===== config.mk =====
export PLATFORM = ihp-sg13g2
export DESIGN_NAME = ram_sp_clr
export DESIGN_NICKNAME = d
export VERILOG_FILES = /design/src/rtl/ram_pkg.sv /design/src/rtl/ram_clr_seq.sv /design/src/rtl/ram_sp_clr.sv
export SDC_FILE = /design/constraint.sdc
export NUM_CORES = 1
export LEC_CHECK = 0
export ABC_CLOCK_PERIOD_IN_PS = 1450
export BUFFER_PORTS_ARGS = -buffer_cell sg13g2_buf_2
export CAP_MARGIN = 40
export CORE_ASPECT_RATIO = 1.4
export CORE_MARGIN = 35
export CORE_UTILIZATION = 28
export CTS_CLUSTER_DIAMETER = 50
export DETAILED_ROUTE_END_ITERATION = 8
export GPL_ROUTABILITY_DRIVEN = 0
export GPL_TIMING_DRIVEN = 1
export PLACE_DENSITY = 0.52
export SLEW_MARGIN = 20
export SYNTH_ARGS = -nofsm -noshare
export SYNTH_HDL_FRONTEND = slang
export SYNTH_SLANG_ARGS = --single-unit
export TNS_END_PERCENT = 20

===== constraint.sdc =====
create_clock -name clk -period 1.45 [get_ports clk]
set_clock_uncertainty 0.1 [all_clocks]
set_input_delay 0.145 -clock clk [delete_from_list [all_inputs] [get_ports clk]]
set_output_delay 0.145 -clock clk [all_outputs]
set_load 0.01 [all_outputs]

===== src/rtl/ram_pkg.sv =====
// Shared types for the clearable single-port RAM.
//   rdw_mode_e  : read-during-write behaviour (old word or new data)
//   ram_state_e : clear sequencer states
package ram_pkg;
  typedef enum logic {RDW_OLD, RDW_NEW} rdw_mode_e;
  typedef enum logic {IDLE, CLEAR}      ram_state_e;
endpackage


===== src/rtl/ram_clr_seq.sv =====
// Clear sequencer: sweeps every address once after reset or on a clear
// request, then idles.
//   clk      : clock
//   reset    : sync active-high, (re)starts the sweep at address 0
//   clear    : sweep request, honoured only while idle
//   busy     : sweep in progress
//   clr_we   : write strobe for the sweep
//   clr_addr : address being cleared this cycle
module ram_clr_seq
  import ram_pkg::*;
#(
  parameter int ADDR_W = 5
) (
  input  logic              clk,
  input  logic              reset,
  input  logic              clear,
  output logic              busy,
  output logic              clr_we,
  output logic [ADDR_W-1:0] clr_addr
);

  ram_state_e        state_q, state_d;
  logic [ADDR_W-1:0] cnt_q, cnt_d;

  always_ff @(posedge clk) begin
    if (reset) begin
      state_q <= CLEAR;
      cnt_q   <= '0;
    end else begin
      state_q <= state_d;
      cnt_q   <= cnt_d;
    end
  end

  // DEPTH is a power of two, so the last word is cnt=='1; the counter
  // rolls back to 0 on that same edge, ready for the next sweep.
  always_comb begin
    state_d = state_q;
    cnt_d   = cnt_q;
    case (state_q)
      IDLE: begin
        if (clear) begin
          state_d = CLEAR;
          cnt_d   = '0;
        end
      end
      CLEAR: begin
        cnt_d = cnt_q + 1'b1;
        if (cnt_q == '1) state_d = IDLE;
      end
      default: state_d = IDLE;
    endcase
  end

  assign busy     = (state_q == CLEAR);
  assign clr_we   = busy;
  assign clr_addr = cnt_q;

endmodule


===== src/rtl/ram_sp_clr.sv =====
// Single-port synchronous RAM with built-in clear sweep.
//   clk, reset : clock, sync active-high reset (starts a sweep)
//   address    : word address for read and write
//   data, wren : write data / enable
//   rden       : read enable; q holds its value when no read completes
//   clear      : request a sweep of CLR_VAL into every word
//   busy       : sweep in progress, user access ignored
//   q, q_valid : read data and its one-cycle valid pulse
// Read latency is 1 cycle, or 2 with OUT_REG.
module ram_sp_clr
  import ram_pkg::*;
#(
  parameter int          DATA_W   = 3,
  parameter int          ADDR_W   = 5,
  parameter rdw_mode_e   RDW_MODE = RDW_OLD,
  parameter bit          OUT_REG  = 1'b0,
  parameter logic [DATA_W-1:0] CLR_VAL = '0
) (
  input  logic              clk,
  input  logic              reset,
  input  logic [ADDR_W-1:0] address,
  input  logic [DATA_W-1:0] data,
  input  logic              wren,
  input  logic              rden,
  input  logic              clear,
  output logic              busy,
  output logic [DATA_W-1:0] q,
  output logic              q_valid
);

  localparam int DEPTH  = 2 ** ADDR_W;
  localparam int STAGES = OUT_REG ? 2 : 1;

  logic              clr_we;
  logic [ADDR_W-1:0] clr_addr;

  ram_clr_seq #(.ADDR_W(ADDR_W)) u_seq (
    .clk      (clk),
    .reset    (reset),
    .clear    (clear),
    .busy     (busy),
    .clr_we   (clr_we),
    .clr_addr (clr_addr)
  );

  // Reset beats clear beats user access; a sweep locks out the user.
  logic acc_en, wr_en, rd_en;
  assign acc_en = ~busy & ~clear & ~reset;
  assign wr_en  = acc_en & wren;
  assign rd_en  = acc_en & rden;

  // One shared port: the sweep owns it while busy.
  logic              mem_we;
  logic [ADDR_W-1:0] mem_addr;
  logic [DATA_W-1:0] mem_wdata;
  assign mem_we    = clr_we | wr_en;
  assign mem_addr  = clr_we ? clr_addr : address;
  assign mem_wdata = clr_we ? CLR_VAL  : data;

  logic [DATA_W-1:0] mem [DEPTH];

  always_ff @(posedge clk) begin
    if (mem_we) mem[mem_addr] <= mem_wdata;
  end

  // Stage 1 is the RAM read register; further stages are the optional
  // output flop. Valid and data only advance on a valid, so q holds.
  logic [STAGES:1]             vld_pipe;
  logic [STAGES:1][DATA_W-1:0] dat_pipe;

  always_ff @(posedge clk) begin
    if (reset) begin
      vld_pipe <= '0;
      dat_pipe <= '0;
    end else begin
      vld_pipe[1] <= rd_en;
      if (rd_en)
        dat_pipe[1] <= (RDW_MODE == RDW_NEW && wren) ? data : mem[mem_addr];
      for (int s = 2; s <= STAGES; s++) begin
        vld_pipe[s] <= vld_pipe[s-1];
        if (vld_pipe[s-1]) dat_pipe[s] <= dat_pipe[s-1];
      end
    end
  end

  assign q       = dat_pipe[STAGES];
  assign q_valid = vld_pipe[STAGES];

endmodule

# ---- After elaboration in Yosys (flattened, before gate mapping)
# Memory sizes are Yosys's and may differ from the RTL's. A register that Yosys moved wholly into a read port is not among the register bits.
# Index checks and enable logic that the tools add are counted.
# W data, S select, Z words.
dict set report classes {
  add_sub_neg 1
  n_mul 0
  div_mod_pow 0
  n_lt_le_gt_ge 0
  eq_ne 2
  n_shift 0
  mux 9
  bitwise 8
  n_reduce_logical 0
}
# op count
set op_table {}
lappend op_table {{$mux W5} 2}
lappend op_table {{$pmux W5 S2} 1}
lappend op_table {{$add A5 B1 Y5 const B} 1}
lappend op_table {{$eq A5 B5 Y1 const B} 1}
lappend op_table {{$and A1 B1 Y1} 4}
lappend op_table {{$mux W1} 4}
lappend op_table {{$mux W3} 1}
lappend op_table {{$not A1 Y1} 3}
lappend op_table {{$ne A2 B2 Y1 const B} 1}
lappend op_table {{$pmux W1 S2} 1}
lappend op_table {{$or A1 B1 Y1} 1}
dict set report word_totals {
  regBits 7
  latchBits 0
  ram_bits 96
  rom_bits 0
  input_bits 13
  output_inout_bits 5
  word_cells 24
  memories 1
}
# memory depth word_bits rd rd_clocked_by_memory_dff write_ports line_no
set mem_list {}
lappend mem_list {mem 32 3 1 1 1 ram_sp_clr.sv:60} ;# logic [DATA_W-1:0] mem [DEPTH];

# ---- Longest topological paths before layout
# Gate-level depths: netlist of run 1.
dict set report logic_depth {
  word_depth 7
  mapped_depth 9
  depth_no_buf 6
}

# ---- Modules after synthesis
# Synthesis of run 1 repeated with hierarchy kept, for this count alone.
dict set report hier_totals {
  cells_unflattened 438
  hier_area_um2 9769.8
}
# mod n_inst cells_per_inst area_each_um2 seq_area_each_um2
set by_module_without_submodules {}
lappend by_module_without_submodules {ram_sp_clr 1 403 9205.5 4898.9}
lappend by_module_without_submodules {ram_clr_seq 1 35 564.3 293.9}

# ---- Least setup slack after synthesis of run 1
# No wires, ideal clock.
dict set report synth_timing {
  kind {reg2reg}
  startpoint {register u_seq.state_q, in the netlist u_seq.busy}
  endpoint {register dat_pipe, in the netlist q[1] (read register of mem)}
  setup_ns 0.126
  arrival_time_ns 1.141
  t_required_ns 1.224
  setup_slack_ns 0.082
  stages_incl_launch_ff 9
  path_buffers 3
  synth_period_minus_slack_ns 1.368
  cell_sequence {dfrbpq_1 -> buf_16 -> mux2_1 -> buf_8 -> buf_16 -> mux2_1 -> a221oi_1 -> and4_1 -> a22oi_1}
}
dict set report synth_between {
  elab_chain_cells 4
  word_cells_on_any_way 5
  classes_between {1 x mux; 4 x bitwise}
}
# item line_no
set synth_lines {}
lappend synth_lines {{start, declared} ram_clr_seq.sv:22} ;# ram_state_e state_q, state_d;
lappend synth_lines {{start signal, assigned} ram_clr_seq.sv:30} ;# state_q <= state_d;
lappend synth_lines {{$not A1 Y1} ram_sp_clr.sv:48} ;# assign acc_en = ~busy & ~clear & ~reset;
lappend synth_lines {{$and A1 B1 Y1 (2 in a row)} ram_sp_clr.sv:48}
lappend synth_lines {{$and A1 B1 Y1} ram_sp_clr.sv:50} ;# assign rd_en = acc_en & rden;
lappend synth_lines {{end, declared} ram_sp_clr.sv:69} ;# logic [STAGES:1][DATA_W-1:0] dat_pipe;
# Parallel ways exist; a longest one is shown, timed or not.
# A chain may end at the register's enable or synchronous reset.

# ---- Worst setup path in the final report of run 1
# Ends and elaborated chain as after synthesis.

==> impl_metrics.json, run 1 <==
{
  "postRouteAntennaNets": 0,
  "first_iter_violations": 138,
  "p_sw_share_pct": 15.2,
  "leakage_nw": 1480,
  "p_int_mw": 5.83,
  "wl_um": 19400,
  "ys_types": 34,
  "cts_buffers": 17,
  "min_period_ns": 1.54,
  "period_share_pct": 106,
  "ys_seq_elements": 106,
  "power_density_nw_per_um2": 555,
  "max_cap_violations": 0,
  "max_freq_mhz": 649,
  "violations": "fanout limit, setup timing",
  "layout-drive-gt1-share_pct": 20.3,
  "fillers": 2165,
  "clk_latency_ns": 0.30,
  "sequentialPowerShare_pct": 57.8,
  "end_kind": "register",
  "maxSlewViolCount": 0,
  "place_area_um2": 11200,
  "wl_per_cell_um": 29.6,
  "rsz0062_at_grt": "true",
  "fin_nets": 665,
  "core.rowCount": 58,
  "synthToLayoutAreaGrowth_pct": 24.5,
  "drt_first_pass_iters": 4,
  "ir_worst_vdd_mv": 4.46,
  "grt_pass1_wl_um": 29700,
  "cts_tree": "done",
  "viasPerCell": 5.93,
  "syn_avg_cell_area_um2": 22.0,
  "final_area_um2": 12400,
  "setup_slack_ns": -0.0902,
  "die_w_um": 229,
  "slowest_delay_ns": 0.27,
  "grt_pass1_vias": 4174,
  "clockBufferDepth": 2,
  "hold_viol_final": 0,
  "cp_cell_sequence": "buf_8, mux2_1, buf_8, buf_16, and2_1, a221oi_1, and4_1, a22oi_1",
  "root_buffer": "buf_8",
  "die_h_um": 293,
  "fp.coreArea_um2": 34800,
  "htree_levels": 4,
  "seq_area_um2": 5190,
  "layout_commonest_cell": "mux2_1",
  "drv_fanout": 1,
  "start_util_pct": 28.6,
  "hp-class": "in2reg",
  "die_area_um2": 67200,
  "grt_max_degree": 17,
  "yosys_warnings": 1,
  "switching_power_mw": 1.05,
  "clkSinkCount": 106,
  "hpwl_um": 15300,
  "synthesis.area_um2": 9960,
  "crit_required_ns": 1.53,
  "comb_power_share_pct": 5.4,
  "setup_viol": 4,
  "start_kind": "register",
  "slew_headroom_pct": 88.0,
  "syn_inst": 453,
  "vias": 3887,
  "clk_pin_slew_ns": 0.03,
  "crit_type": "reg2reg",
  "overflow": 0,
  "outcome": "finished, violations left",
  "track_usage_pct": 3.94,
  "drc_errors": 0,
  "multi_input_area_um2": 4200,
  "p_clk_share_pct": 36.8,
  "nWellTaps": 0,
  "diodes": 0,
  "ioPinCount": 18,
  "fin_util_pct": 35.6,
  "tightest_slew_ns": 0.300,
  "path_max_fanout": 7,
  "portBuffers": 17,
  "most-common-layout-cells": "115 x mux2_1, 106 x tiehi, 105 x dfrbpq_1",
  "yosysSeqAreaShare_pct": 52.2,
  "antenna_found_initial": 0,
  "critical-path-slowest-cell": "and4_1",
  "cp.arrival_ns": 1.62,
  "path_common_cell": "buf_8"
}
[registers in the layout, indices dropped and copies added (netlist names)]
register,cells
mem,96
u_seq.clr_addr,5
q,3
q_valid,1
u_seq.busy,1
[cell usage after synthesis (all sizes together)]
master	instances	area (um2)
a22oi	24	260
mux2	116	2100
nor2	44	421
and3	1	12.7
nand2b	10	90.7
o21ai	8	72.6
or2	2	18.1
buf	44	564
mux4	9	343
nor2b	17	165
tiehi	1	7.26
and2	7	63.5
a21o	3	38.1
nor3	4	36.3
nand3	14	127
and4	3	43.5
nor4	2	32.7
a21oi	16	151
nand4	2	21.8
nand3b	3	38.1
dfrbpq	106	5190
inv	5	29.0
a221oi	3	43.5
nand2	9	79.8
[stage by stage]
| step | instances | hold WS (ns) | total power, mW | setup slack, ns | TNS, ns |
|---|---|---|---|---|---|
| 2_1_floorplan | 558 | 0.194 | 4.25 | 0.0825 | 0 |
| 3_3_place_gp | 608 | 0.208 | 4.34 | -0.149 | -0.709 |
| 3_5_place_dp | 608 | 0.209 | 4.34 | -0.160 | -1.77 |
| 4_1_cts | 641 | 0.0956 | 6.91 | -0.0281 | -0.0323 |
| 5_1_grt | 656 | 0.0423 | 7.06 | -0.0939 | -1.41 |
| 6_report | 656 | 0.0559 | 6.88 | -0.0902 | -0.104 |
[worst max-delay path: cells and delay by family, from the launching register on]
family / cells / cell delay (ns)
AO/OA/AOI/OAI: 2 / 0.34
flip-flops: 1 / 0.21
multiplexers: 1 / 0.17
AND/OR/NAND/NOR: 2 / 0.33
buffers and inverters: 3 / 0.26
[final timing paths]
path / slack, ns / endpoint / startpoint / depth (start not counted)
setup / recovery: -0.09 / q[1] / u_seq.busy / 8
setup reg to reg: -0.09 / q[1] / u_seq.busy / 8
hold / removal: 0.06 / q[0] / rden / 4
hold reg to reg: 0.22 / mem[16][0] / mem[16][0] / 1
[routing by layer]
| metal | wire length, um | track usage [%] | share of wire [%] | vias up |
|---|---|---|---|---|
| Metal1 | - | - | - | 1998 |
| Metal5 | 12 | 0 | 0.062 | - |
| Metal2 | 11800 | 10.9 | 61 | 1812 |
| Metal4 | 446 | 0.160 | 2.3 | 2 |
| Metal3 | 7160 | 5.33 | 37 | 75 |
[final cells by class]
cell class,instances,share of cell area (%)
sequential,106,41.9
tie,106,6.21
multi-input combinational,297,33.9
clock buffer,17,6.04
inverter,5,0.263
timing repair buffer,119,11.4
clock inverter,6,0.263
[power groups by stage]
stage                     registers [mW]  logic, mW  clock network [mW]
after floorplan                     4.01      0.233                   0
after global placement              4.02      0.326                   0
after detailed placement            4.02      0.326                   0
after CTS                           3.98      0.344                2.58
after global routing                3.98      0.396                2.69
final                               3.98      0.370                2.53
[logic make-up after synthesis]
logic type,after synthesis,share of synthesized area (%)
AO/OA/AOI/OAI,54,5.68
buffers and inverters,49,5.96
flip-flops,106,52.2
multiplexers,125,24.6
other,1,0.0729
AND/OR/NAND/NOR,118,11.6
[what timing repair did]
item                       in CTS  in global routing
gates resized for setup        10                 18
setup endpoints to repair      73                 94
setup buffers                   8                 15
hold endpoints to repair        4                  0
pin swaps                       6                 27
hold buffers                    2                  0
No activity file was read; power rests on OpenSTA's default activity.
==> run 2, diff against run 1 <==
- BUFFER_PORTS_ARGS: -buffer_cell sg13g2_buf_2 -> -buffer_cell sg13g2_buf_1
==> run 2 against run 1 <==
The flow finishes with violations (fanout limit). Hold slack better by 0.048 ns. Clock power hardly changed. Combinational power is 1% higher. Largest power group unchanged.
==> impl_metrics.json, run 2 (synthesis results as in run 1) <==
{
  "outcome": "finished, violations left",
  "violations": "fanout limit",
  "leakage_nw": 1490,
  "sequentialPowerShare_pct": 57.7,
  "place_ws_ns": -0.102,
  "placedCellCount": 611,
  "end_kind": "register",
  "slew_headroom_pct": 85.4,
  "grt_pass1_vias": 4011,
  "htree_levels": 4,
  "maxSlewViolCount": 0,
  "p_int_mw": 5.84,
  "die_w_um": 229,
  "critical-path-slowest-cell": "a221oi_1",
  "crit_required_ns": 1.53,
  "holdCritStartpoint": "clear",
  "root_buffer": "buf_8",
  "clockBufferDepth": 2,
  "drv_fanout": 1,
  "switching_power_mw": 1.05,
  "ioPinCount": 18,
  "overflow": 0,
  "ir_worst_vdd_mv": 5.35,
  "wl_um": 19700,
  "fin_nets": 657,
  "comb_power_share_pct": 5.4,
  "worst_r2r_endpoint": "q[1]",
  "reg2reg_depth": 7,
  "ff2ff_setup_slack_ns": 0.0001,
  "clk_latency_ns": 0.30,
  "portBuffers": 17,
  "p_sw_share_pct": 15.3,
  "routed.top_layer": "Metal5",
  "grt_max_degree": 17,
  "path_max_fanout": 5,
  "tightest_slew_ns": 0.365,
  "cts_buffers": 17,
  "grt_pass1_wl_um": 29600,
  "start_util_pct": 28.6,
  "layout-drive-gt1-share_pct": 15.7,
  "slowest_delay_ns": 0.24,
  "hold_path_end": "u_seq.clr_addr[4]",
  "cts_tree": "done",
  "max_freq_mhz": 690,
  "largest_register_ffs": 96,
  "hold_viol_final": 0,
  "wl_per_cell_um": 30.4,
  "die_area_um2": 67200,
  "die_h_um": 293,
  "drc_errors": 0,
  "max_cap_violations": 0,
  "postRouteAntennaNets": 0,
  "diodes": 0,
  "fp.coreArea_um2": 34800,
  "stdcell_count": 648,
  "clk_pin_slew_ns": 0.03,
  "p_clk_share_pct": 36.9,
  "metal2_length_um": 11700,
  "route.metal3.wl_um": 7140,
  "layout_commonest_cell": "mux2_1",
  "multi_input_area_um2": 4170,
  "synthToLayoutAreaGrowth_pct": 22.7,
  "hpwl_um": 15500,
  "power_density_nw_per_um2": 564,
  "top_register": "mem",
  "track_usage_pct": 3.98,
  "setup_slack_ns": 0.000118,
  "cp.arrival_ns": 1.53,
  "hp-class": "in2reg",
  "clkSinkCount": 106,
  "antenna_found_initial": 0,
  "setup_viol": 0,
  "crit_type": "reg2reg",
  "fin_util_pct": 35.1,
  "min_path_cells": 5,
  "viasPerCell": 6.03,
  "first_iter_violations": 180,
  "core.rowCount": 58,
  "rsz0062_at_grt": "true",
  "wl_metal4_um": 806,
  "drt_first_pass_iters": 4,
  "regToRegStartpoint": "u_seq.busy",
  "period_share_pct": 100,
  "nWellTaps": 0,
  "seq_area_um2": 5190,
  "start_kind": "register",
  "most-common-layout-cells": "114 x mux2_1, 106 x tiehi, 105 x dfrbpq_1",
  "fillers": 2188,
  "min_period_ns": 1.45,
  "vias": 3906,
  "cp_cell_sequence": "mux2_1, buf_8, buf_8, mux2_1, a221oi_1, and4_1, a22oi_1",
  "finalSetupTns_ns": 0
}
run 2: critical path, delay by kind of cell (launching register included):
kind,cells,cell delay [ns]
muxes,2,0.31
AOI/OAI and AO/OA,2,0.31
DFF,1,0.20
buffers and inverters,2,0.18
and+or+nand+nor,1,0.22
run 2: stage by stage:
stage	area (um2)	power (mW)	hold slack, ns
after floorplan	10700	4.25	0.194
after global placement	11100	4.33	0.208
after detailed placement	11100	4.33	0.209
after CTS	12000	6.91	0.0704
after global routing	12200	7.08	0.0930
final	12200	6.90	0.103
run 2: repair_timing:
| item | in CTS | in global routing |
|---|---|---|
| hold buffers | 1 | 0 |
| setup buffers | 6 | 7 |
| cloned | 0 | 0 |
| endpoints found under the setup margin | 87 | 81 |
| endpoints found under the hold margin | 1 | 0 |
| pin swaps | 10 | 28 |
| resized for setup | 12 | 16 |
run 2: layout make-up:
class	instances	share of cell area, %
Multi-Input combinational cell	297	34.1
Timing Repair Buffer	111	10.4
Clock buffer	17	6.13
Tie cell	106	6.29
Clock inverter	6	0.267
Inverter	5	0.238
Sequential cell	106	42.5
run 2: worst max-delay path by stage:
stage                           from  endpoint  slack (ns)
final                     u_seq.busy      q[1]      0.0001
after floorplan           u_seq.busy      q[1]        0.08
after global routing      u_seq.busy      q[1]       -0.07
after detailed placement  u_seq.busy      q[1]       -0.10
after CTS                 u_seq.busy      q[1]      -0.009
after global placement    u_seq.busy      q[1]       -0.09
run 2: layer usage:
| layer | GRT usage (%) | vias up |
|---|---|---|
| Metal5 | 0 | - |
| Metal3 | 5.28 | 109 |
| Metal4 | 0.0642 | 2 |
| Metal2 | 11.2 | 1808 |
| Metal1 | - | 1987 |
run 2: power by group through the flow:
stage | clock network (mW) | logic, mW | registers (mW)
global placement | 0 | 0.315 | 4.02
CTS | 2.59 | 0.336 | 3.98
detailed placement | 0 | 0.316 | 4.02
floorplan | 0 | 0.233 | 4.01
global route | 2.70 | 0.402 | 3.98
finish | 2.54 | 0.374 | 3.98
